--- src/rtl/shift_engine.sv ---
// Serial shift engine: one word out and one word in per transfer, with the
// sample and shift timing paced by edge pulses from the peripheral clock.
module shift_engine #(
  parameter int WIDTH     = 8,
  parameter bit MSB_FIRST = 1'b1
) (
  input  logic             clk,
  input  logic             reset_n,
  input  logic             load_valid,
  input  logic [WIDTH-1:0] load_data,
  output logic             load_ready,
  input  logic             sample_edge,
  input  logic             shift_edge,
  input  logic             serial_in,
  output logic             serial_out,
  input  logic             abort,
  output logic [WIDTH-1:0] rx_data,
  output logic             rx_valid,
  output logic             busy
);

  localparam int CW = $clog2(WIDTH + 1);
  localparam logic [CW-1:0] LAST = CW'(WIDTH - 1);

  typedef enum logic {
    IDLE   = 1'b0,
    ACTIVE = 1'b1
  } state_e;

  state_e           state_q;
  logic [WIDTH-1:0] sr_q;
  logic [CW-1:0]    cnt_q;
  logic             sout_q;
  logic [WIDTH-1:0] rx_q;
  logic             rv_q;

  logic [WIDTH-1:0] smp_d;
  logic [WIDTH-1:0] sr_d;
  logic             load_bit;
  logic             out_bit_d;
  logic             last_smp;

  // New bit enters at the far end from the output end.
  assign smp_d = MSB_FIRST ? {sr_q[WIDTH-2:0], serial_in}
                           : {serial_in, sr_q[WIDTH-1:1]};

  // A shift coinciding with a sample sees the post-sample register.
  assign sr_d      = sample_edge ? smp_d : sr_q;
  assign out_bit_d = MSB_FIRST ? sr_d[WIDTH-1] : sr_d[0];
  assign load_bit  = MSB_FIRST ? load_data[WIDTH-1] : load_data[0];
  assign last_smp  = sample_edge && (cnt_q == LAST);

  always_ff @(posedge clk or negedge reset_n) begin
    if (!reset_n) begin
      state_q <= IDLE;
      sr_q    <= '0;
      cnt_q   <= '0;
      sout_q  <= 1'b0;
      rx_q    <= '0;
      rv_q    <= 1'b0;
    end else begin
      rv_q <= 1'b0;
      unique case (state_q)
        IDLE: begin
          if (load_valid) begin
            sr_q    <= load_data;
            sout_q  <= load_bit;
            cnt_q   <= '0;
            state_q <= ACTIVE;
          end
        end
        ACTIVE: begin
          if (abort) begin
            cnt_q   <= '0;
            state_q <= IDLE;
          end else begin
            if (sample_edge) begin
              sr_q <= smp_d;
              if (last_smp) begin
                rx_q    <= smp_d;
                rv_q    <= 1'b1;
                cnt_q   <= '0;
                state_q <= IDLE;
              end else begin
                cnt_q <= cnt_q + 1'b1;
              end
            end
            if (shift_edge) begin
              sout_q <= out_bit_d;
            end
          end
        end
        default: state_q <= IDLE;
      endcase
    end
  end

  assign load_ready = (state_q == IDLE);
  assign busy       = (state_q == ACTIVE);
  assign serial_out = sout_q;
  assign rx_data    = rx_q;
  assign rx_valid   = rv_q;

endmodule

--- config.mk ---
export PLATFORM = asap7
export DESIGN_NAME = shift_engine
export DESIGN_NICKNAME = d
export VERILOG_FILES = /design/src/rtl/shift_engine.sv
export SDC_FILE = /design/constraint.sdc
export NUM_CORES = 1
export LEC_CHECK = 0
export ABC_CLOCK_PERIOD_IN_PS = 267
export BUFFER_PORTS_ARGS = -buffer_cell BUFx2_ASAP7_75t_R
export CORE_MARGIN = 2
export CORE_UTILIZATION = 55
export CORNER = TC
export CTS_CLUSTER_SIZE = 30
export DETAILED_ROUTE_END_ITERATION = 16
export PLACE_DENSITY = 0.89
export SETUP_SLACK_MARGIN = 40.0
export SLEW_MARGIN = 10
export SYNTH_ARGS = -nofsm -noshare
export SYNTH_HDL_FRONTEND = slang
export SYNTH_SLANG_ARGS = --single-unit
--- constraint.sdc ---
# times in ps, capacitances in fF
create_clock -name clk -period 267 [get_ports clk]
set_input_delay 40.05 -clock clk [delete_from_list [all_inputs] [get_ports clk]]
set_output_delay 40.05 -clock clk [all_outputs]
set_load 10 [all_outputs]
==> run metrics, run 1 <==
status finished clean; TritonCTS clock tree built; Clock transition at path regs between 30 and 40 ps; row cnt 21; Post-synth top cells DFFASRHQNx1 (23), INVx1 (19), AOI21x1 (9), OA211x2 (9); RSZ-0062 raised after global routing yes; die width 9.93 um; clock period minus worst slack between 200 and 250 ps; Slew @ Worst Pin around 100 ps; register area share after synthesis 45.1%; Critical Path RT 227 ps; post-synthesis cell count 132; Synth area leader DFFASRHQNx1; gr usage total roughly 4.7%; Core Region 33.1 um2; H-tree depth 1; Yosys warning count 1; mean number of vias per cell between 6 and 7; Post-Syn Area per Cell around 0.15 um2; initial drt markers between 40 and 50; CTS buffer count 3; area post-placement between 20 and 25 um2; Synth-to-Final Area Change 27.1%; CP Capture Type output pin; top_reg_cell synth DFFASRHQNx1; placer congestion estimate 0.496; total iterations of the first detailed-routing run 2; cell with the most instances after synthesis DFFASRHQNx1; design area between 20 and 25 um2; first-pass GRT wire length 631 um; vias between 1000 and 1500; post-synthesis async set-or-reset flop share 100%; final setup vio count 0; max cap viols 0; Worst Path Arrival around 180 ps; Lkg Pwr around 0.017 uW; setup TNS 0 ps; n_diodes 0; post-route ant nets 0; worst skew pair latency approximately 48 ps; cell area after synthesis roughly 19 um2; worst-case reg-to-reg path depth 4; crit share post-route about 84%; Final Hold Viols 0; Place WS 32.5 ps; WL per Instance 1.74 um; Slew HR between 60% and 70%; Final Net Count 201; DR WL M3 198 um; IO Count 27; total routed wirelength slightly below 400 um; worst setup margin approximately 42 ps; Hold Crit Class in -> async; Synth area leaders DFFASRHQNx1 (45%), AOI21x1 (5.4%), OA211x2 (5.4%); DRC viols 0; register bit total from synthesis 23; post-synthesis cell type count 29; Clk Tree Root Cell BUFx2; Port Buffers 26; Worst Setup Start Kind flop; Worst Path Max Fanout 6; global route overflow 0; largest net degree at the start of global routing 24; Max rail drop VDD 7.15 mV; clock sinks 23; Slew Viols, Final 0; CTS Buffer Depth 2; initial core utilization 58.4%; fraction of layout cells with a size suffix above 1 about two fifths; wire length on M2 about 140 um; WS Path Type reg -> out; clock skew roughly 3.7 ps; Die Ht a little under 10 um; Max Clock Freq about 4500 MHz; wire length on M4 38 um; top cell type's share of synthesized area 45.1%; cell area power density between 10000 and 15000 nW/um2; vias in the first global route between 1000 and 1500; detailed placement HPWL between 200 and 300 um; die area between 90 and 100 um2; Tot Pwr 254 uW
==> critical path: stages (launching register included) <==
cell,delay (ps)
DFFASRHQNx1,77
BUFx6f,30
INVx6,9
BUFx12f,18
==> power breakdown <==
group          leakage [uW]  total, uW  switching, uW  internal, uW
clock              0.000273       45.5           30.1          15.3
sequential          0.00402        109           13.0          96.0
combinational        0.0131       99.4           50.7          48.7
==> repair_timing <==
action                                  CTS  global route
resized for setup                         3            11
gates cloned                              0             1
pin swaps                                 0             2
setup buffers                             1             4
hold buffers                              1             0
hold endpoints to repair                  4             0
endpoints found under the setup margin   11             9
==> layout make-up <==
type | instances | area, um2
tie cells | 23 | 1.01
fillers | 154 | 8.51
well taps | 42 | 1.22
flip-flops and latches | 23 | 8.72
inverters | 20 | 0.948
repair buffers | 34 | 3.08
clock buffers | 4 | 0.292
multi-input cells | 81 | 9.29
==> placed cells by master, fill, tap and decap left out, types with 6 or more instances in the layout <==
cell | Yosys | layout
AND4x1 | 8 | 8
AO21x2 | 6 | 6
AO22x1 | 6 | 6
AOI21x1 | 9 | 9
BUFx2 | 2 | 29
DFFASRHQNx1 | 23 | 23
INVx1 | 19 | 19
NAND2x1 | 8 | 7
NOR2x1 | 7 | 7
OA211x2 | 9 | 9
TIEHIx1 | 1 | 23
==> per-layer routing <==
layer / global-route usage [%] / up-vias / share of wire, %
M1: - / 534 / -
M2: 10.9 / 776 / 36
M3: 8.88 / 97 / 50
M4: 1.64 / 18 / 9.6
M5: 1.83 / 0 / 4.1
M6: 0 / 0 / 0
M7: 0 / - / 0
==> final timing paths <==
path | to | startpoint | slack, ps
setup / recovery | busy | busy$_DFF_PN0_ | 42
hold / removal | rx_valid$_DFF_PN0_ | reset_n | 15
setup reg to reg | sr_q[0]$_DFFE_PN0P_ | busy$_DFF_PN0_ | 47
hold reg to reg | rx_data[6]$_DFFE_PN0P_ | rx_data[6]$_DFFE_PN0P_ | 55
max in group asynchronous | sr_q[5]$_DFFE_PN0P_ | reset_n | 226
min in group clk | cnt_q[0]$_DFFE_PN0P_ | abort | 16
==> stage by stage <==
step | util, % | hold slack [ps] | std cells
floorplan | - | 18.9 | 154
global placement | 69.0 | 56.1 | 216
detailed placement | 69.0 | 58.3 | 216
CTS | 70.9 | 13.4 | 222
global route | 74.3 | 12.6 | 227
finish | 74.3 | 15.0 | 227
==> cell families (layout without fill, tap and decap cells) <==
group / after synthesis / after routing / synth area share [%]
AOI/OAI and AO/OA: 43 / 43 / 26.1
and+or+nand+nor: 36 / 37 / 18.9
other: 1 / 23 / 0.226
DFF: 23 / 23 / 45.1
buffers and inverters: 28 / 58 / 8.75
xor gates and xnor gates: 1 / 1 / 0.830
==> flip-flops by register name, indices dropped and copies added (netlist names) <==
| signal | cells |
|---|---|
| cnt_q | 4 |
| rx_valid | 1 |
| busy | 1 |
| sr_q | 8 |
| rx_data | 8 |
| serial_out | 1 |
No activity file was read; power rests on OpenSTA's default activity.
==> run 2, diff against run 1 <==
--- a/config.mk
+++ b/config.mk
@@ -5,7 +5,8 @@
 export SDC_FILE = /design/constraint.sdc
 export NUM_CORES = 1
 export LEC_CHECK = 0
-export ABC_CLOCK_PERIOD_IN_PS = 267
+export ABC_AREA = 1
+export ABC_CLOCK_PERIOD_IN_PS = 230
 export BUFFER_PORTS_ARGS = -buffer_cell BUFx2_ASAP7_75t_R
 export CORE_MARGIN = 2
 export CORE_UTILIZATION = 55
==> constraint.sdc (replaced) <==
# times in ps, capacitances in fF
create_clock -name clk -period 230 [get_ports clk]
set_input_delay 34.5 -clock clk [delete_from_list [all_inputs] [get_ports clk]]
set_output_delay 34.5 -clock clk [all_outputs]
set_load 10 [all_outputs]
==> run 2 against run 1 <==
  * The flow now finishes with violations (negative setup slack)
  * Synthesized cell count up 6.8%
  * Setup slack worse by 48 ps
  * Cell count up 24%
  * Wire length up 41%
  * Clock skew up 0.54 ps
  * Largest cell class unchanged
  * Worst hold slack worse by 13 ps
  * Clock power up 52%
  * Sequential power up 23%
  * Via count up 17%
  * Largest power group is now combinational cells
  * Clock-buffer cell count unchanged
  * Critical path type is now reg -> reg
==> run metrics, run 2 <==
status finished with violations; failing checks negative setup slack; Final Hold Viols 0; Worst Path Arrival roughly 290 ps; Global Route M2 Usage between 10% and 20%; H-tree depth 1; WS Path Type reg -> reg; hold depth 3; CP max stage cell DFFASRHQNx1; top_reg_cell synth DFFASRHQNx1; DRC viols 0; CP most frequent cell BUFx3; delay-heaviest family, CP buffers and inverters; Final Net Count between 200 and 300; reg-to-reg setup timing slack -6 ps; Synth area leader DFFASRHQNx1; Core Region about 33 um2; Worst Setup Start Kind flop; Post-synth top cells NOR2x1 (30), INVx1 (26), DFFASRHQNx1 (23), AOI21x1 (19), NAND2x1 (13); fraction of layout cells with a size suffix above 1 46.3%; Synth-to-Final Area Change 56.0%; n_diodes 0; Post-Syn Area per Cell 0.138 um2; register area share after synthesis 44.9%; Synth area leaders DFFASRHQNx1 (45%), NOR2x1 (14%), AOI21x1 (11%); initial core utilization about three fifths; register bit total from synthesis 23; Slew @ Worst Pin between 90 and 100 ps; placer congestion estimate 0.486; Levels on crit path 8; crit share post-route 103%; CTS Buffer Depth 2; Yosys warning count 1; worst setup margin -5.76 ps; cell area after synthesis a little under 20 um2; WL per Instance a little under 2 um; post-route ant nets 0; Port Buffers 26; grt M3 use between 10 and 15%; mean number of vias per cell a little under 6; cell area power density roughly 13000 nW/um2; Clock transition at path regs a little over 40 ps; slowest stage delay, CP about 74 ps; Slew Viols, Final 0; Lkg Pwr between 0.02 and 0.03 uW; vias in the first global route 1508; total routed wirelength 556 um; final core occ 90.8%; Clk Tree Root Cell BUFx2; most frequent cells in the layout BUFx3 (39), NOR2x1 (31), DFFASRHQNx1 (23), TIEHIx1 (23); row cnt 21; clock period minus worst slack about 240 ps; Slew HR between 60 and 70%; cell with the most instances after synthesis NOR2x1; total iterations of the first detailed-routing run 3; Worst Path Max Fanout 5; max cap viols 0; vias 1667; die width 9.94 um; Tot Pwr 406 uW; IO Count 27; grt peak-use layer M3; post-synthesis async set-or-reset flop share 100%; GR Util M4 roughly 1.6%; cell-by-cell trace of the critical path BUFx6f > BUFx3 > NAND2x2 > BUFx3 > OAI21x1 > BUFx3 > AOI21x1 > NOR2x1; largest net degree at the start of global routing 24; clock sinks 23; worst skew pair latency 49 ps; clock skew 4.25 ps; Hold Crit Class in -> reg; final setup vio count 15; CP bufs+invs 4; CP Capture Type flop; most common cell after layout, fill and taps aside BUFx3; TritonCTS clock tree built; Critical Path RT approximately 280 ps; worst-case reg-to-reg path depth 8; detailed placement HPWL a little over 300 um; post-synthesis cell count approximately 140; first-pass GRT wire length 750 um; Max rail drop VDD 8.87 mV; die area around 99 um2; global route overflow 0; initial drt markers 14; Die Ht just under 10 um; RSZ-0062 raised after global routing yes; CTS buffer count 3; top cell type's share of synthesized area 44.9%; gr usage total under 10%; Max Clock Freq around 4200 MHz; post-synthesis cell type count 21
-- run 2: layout make-up --
class / count / area, um2
tap: 42 / 1.22
multi-input combinational: 89 / 9.67
clock buffer: 4 / 0.423
inverter: 27 / 1.49
timing repair buffer: 74 / 7.79
fill: 101 / 3.06
tie: 23 / 1.01
sequential: 23 / 8.72
-- run 2: through the flow --
| step | hold WS [ps] | cell area, um2 | TNS [ps] | setup WS [ps] | cells |
|---|---|---|---|---|---|
| 6_report | 2.35 | 30.3 | -33.4 | -5.76 | 282 |
| 5_1_grt | 1.15 | 30.3 | -138 | -10.8 | 282 |
| 4_1_cts | 0.949 | 28.4 | 0 | 2.91 | 265 |
| 3_5_place_dp | 53.9 | 24.4 | 0 | 3.18 | 237 |
| 3_3_place_gp | 53.1 | 24.4 | 0 | 6.75 | 237 |
| 2_1_floorplan | 13.3 | 20.8 | -813 | -43.8 | 163 |
-- run 2: layer usage --
| layer | up-vias | wire [um] |
|---|---|---|
| M4 | 22 | 61 |
| M1 | 605 | - |
| M7 | - | 0 |
| M3 | 146 | 303 |
| M6 | 0 | 0 |
| M5 | 0 | 24 |
| M2 | 894 | 167 |
-- run 2: cells by family after synthesis --
logic type             Yosys count  share of synthesized area (%)
AO/OA/AOI/OAI                   34                           19.7
AND/OR/NAND/NOR                 53                           26.6
other                            1                          0.225
buffers and inverters           30                           8.70
flip-flops                      23                           44.9
-- run 2: worst paths after layout --
path,end,from
hold reg to reg,sr_q[7]$_DFFE_PN0P_,sr_q[7]$_DFFE_PN0P_
min in group asynchronous,busy$_DFF_PN0_,reset_n
setup reg to reg,cnt_q[2]$_DFFE_PN0P_,busy$_DFF_PN0_
max in group asynchronous,sr_q[0]$_DFFE_PN0P_,reset_n
hold / removal,serial_out$_DFFE_PN0P_,shift_edge
setup / recovery,cnt_q[2]$_DFFE_PN0P_,busy$_DFF_PN0_
-- run 2: timing repair --
action	CTS	global route
hold buffers	2	0
pin swaps	5	4
hold endpoints to repair	24	0
gates resized for setup	51	7
setup endpoints to repair	35	35
cloned	2	0
setup buffers	20	17
-- run 2: report_power, final --
group / total, uW / internal [uW] / switching, uW / leakage, uW
registers: 134 / 115 / 19.1 / 0.00369
clock network: 69.0 / 31.7 / 37.3 / 0.000512
logic: 203 / 92.6 / 110 / 0.0230
total: 406 / 239 / 166 / 0.0272
-- run 2: tightest hold or removal path, stage by stage --
cell,delay [ps]
BUFx2,16
AOI22x1,13
OAI21x1,10
==> run 3, diff against run 2 <==
--- a/config.mk
+++ b/config.mk
@@ -14,7 +14,9 @@
 export CTS_CLUSTER_SIZE = 30
 export DETAILED_ROUTE_END_ITERATION = 16
 export PLACE_DENSITY = 0.89
-export SETUP_SLACK_MARGIN = 40.0
+export RECOVER_POWER = 25
+export SETUP_SLACK_MARGIN = 10.0
+export SKIP_LAST_GASP = 1
 export SLEW_MARGIN = 10
 export SYNTH_ARGS = -nofsm -noshare
 export SYNTH_HDL_FRONTEND = slang
==> run 3 against run 2 <==
  * The run now ends clean
  * Sequential share of layout area is 3.2 points higher
  * Clock-buffer cell count stayed put
  * Power is 6.8% lower
  * Largest cell class unchanged
==> run metrics, run 3 (synthesis results as in run 2) <==
clock skew 4.51 ps; mean number of vias per cell between 5 and 6; most frequent cells in the layout NOR2x1 (30), BUFx2 (29), INVx1 (25); total routed wirelength ~440 um; initial drt markers 5; fill count 149; Critical Path RT around 270 ps; total iterations of the first detailed-routing run 3; WS Path Type reg -> reg; most common cell after layout, fill and taps aside NOR2x1; Port Buffers 26; DRC viols 0; non-filler cells, final 260; delay-heaviest family, CP flip-flops; Clk Tree Root Cell BUFx2; Worst Setup Start Kind flop; wire length on M4 around 36 um; clock sinks 23; wire length on M2 between 100 and 150 um; final setup vio count 0; slowest stage delay, CP about 72 ps; Global Route M2 Usage 9.46%; fraction of layout cells with a size suffix above 1 between 30% and 40%; cell-by-cell trace of the critical path BUFx6f > BUFx3 > NAND2x2 > BUFx3 > OAI21x1 > OA21x2 > NOR2x1; max cap viols 0; global route overflow 0; die width about 9.9 um; cell area power density ~14000 nW/um2; Die Ht 9.94 um; vias in the first global route between 1000 and 1500; grt M3 use a little under an eighth; detailed placement HPWL 307 um; Max Clock Freq 4360 MHz; die area between 90 and 100 um2; Final Hold Viols 0; Slew @ Worst Pin approximately 110 ps; H-tree depth 1; vias 1465; Lkg Pwr ~0.020 uW; DR WL M3 ~240 um; Slew Viols, Final 0; CTS buffer count 3; GR Util M4 around 1.8%; final core occ a little over 80%; Max rail drop VDD 9.05 mV; n_diodes 0; Synth-to-Final Area Change 40.4%; Worst Path Arrival between 200 and 300 ps; initial core utilization 58.2%; placer congestion estimate around 0.49; CTS Buffer Depth 2; Core Region 33.4 um2; Worst Path Max Fanout 5; CP bufs+invs 3; TritonCTS clock tree built; RSZ-0062 raised after global routing yes; Slew HR roughly two thirds; Clock transition at path regs 39 ps; Final Net Count between 200 and 250; placed instance count between 200 and 250; CP max stage cell DFFASRHQNx1; worst skew pair latency just under 50 ps; CP Capture Type flop; largest net degree at the start of global routing 24; clock period minus worst slack approximately 230 ps; IO Count 27; post-route ant nets 0; Hold Crit Class in -> reg; WL per Instance between 1.5 and 2 um; gr usage total under 10%; status finished clean; grt peak-use layer M3; CP most frequent cell BUFx3; row cnt 21; first-pass GRT wire length about 660 um; crit share post-route roughly 100%
## run 3: changes by cell type in the layout (fill, tap and decap cells not counted)
cell / change
BUFx2: +10
NAND2x2: +1
BUFx12f: -1
INVx5: +1
NOR2x1: -1
INVx2: -10
BUFx6f: -11
INVx1: +10
INVx8: -1
BUFx3: -20
## run 3: worst paths after layout
check                                        from                     end  slack, ps  cells after the start
setup / recovery                   busy$_DFF_PN0_    cnt_q[3]$_DFFE_PN0P_        0.8                      7
min in group asynchronous                 reset_n  serial_out$_DFFE_PN0P_          6                      2
max in group asynchronous                 reset_n    cnt_q[3]$_DFFE_PN0P_        193                      2
hold reg to reg            rx_data[1]$_DFFE_PN0P_  rx_data[1]$_DFFE_PN0P_         68                      3
setup reg to reg                   busy$_DFF_PN0_    cnt_q[3]$_DFFE_PN0P_        0.8                      7
hold / removal                         shift_edge  serial_out$_DFFE_PN0P_          5                      3
## run 3: power breakdown
group	internal, uW	switching [uW]
Sequential	115	17.4
Combinational	75.4	102
Clock	31.7	36.5
Total	222	156
## run 3: area by class of cell
type,instances,area [um2],area share [%]
sequential,23,8.72,31.9
clock buffer,4,0.423,1.55
multi-input combinational,89,9.72,35.6
tie,23,1.01,3.69
timing repair buffer,52,4.90,17.9
inverter,27,1.30,4.75
tap,42,1.22,4.49
## run 3: worst min-delay path: cells and delay by family
family                 cells  cell delay (ps)
AOI/OAI and AO/OA          2               24
buffers and inverters      1               16
## run 3: timing repair
action / 4_1_cts / 5_1_grt
hold endpoints to repair: 24 / 0
pin swaps: 3 / 3
hold buffers: 2 / 0
gates resized for setup: 12 / 2
gates cloned: 1 / 1
setup buffers: 6 / 9
setup endpoints to repair: 20 / 20
## run 3: through the flow
| stage | hold WS (ps) | power (uW) | TNS, ps | instance area [um2] | setup slack, ps |
|---|---|---|---|---|---|
| floorplan | 13.3 | 249 | -813 | 20.8 | -43.8 |
| global placement | 53.1 | 275 | 0 | 24.4 | 6.75 |
| detailed placement | 53.9 | 278 | 0 | 24.4 | 3.18 |
| CTS | 0.949 | 362 | 0 | 26.2 | 2.22 |
| global route | 1.44 | 390 | -23.6 | 27.3 | -4.91 |
| finish | 4.96 | 378 | 0 | 27.3 | 0.800 |
## run 3: layer usage
layer / vias up / share of wire [%]
M7: - / 0
M2: 777 / 31
M4: 26 / 8.2
M6: 0 / 0
M5: 0 / 4.3
M1: 560 / -
M3: 102 / 56
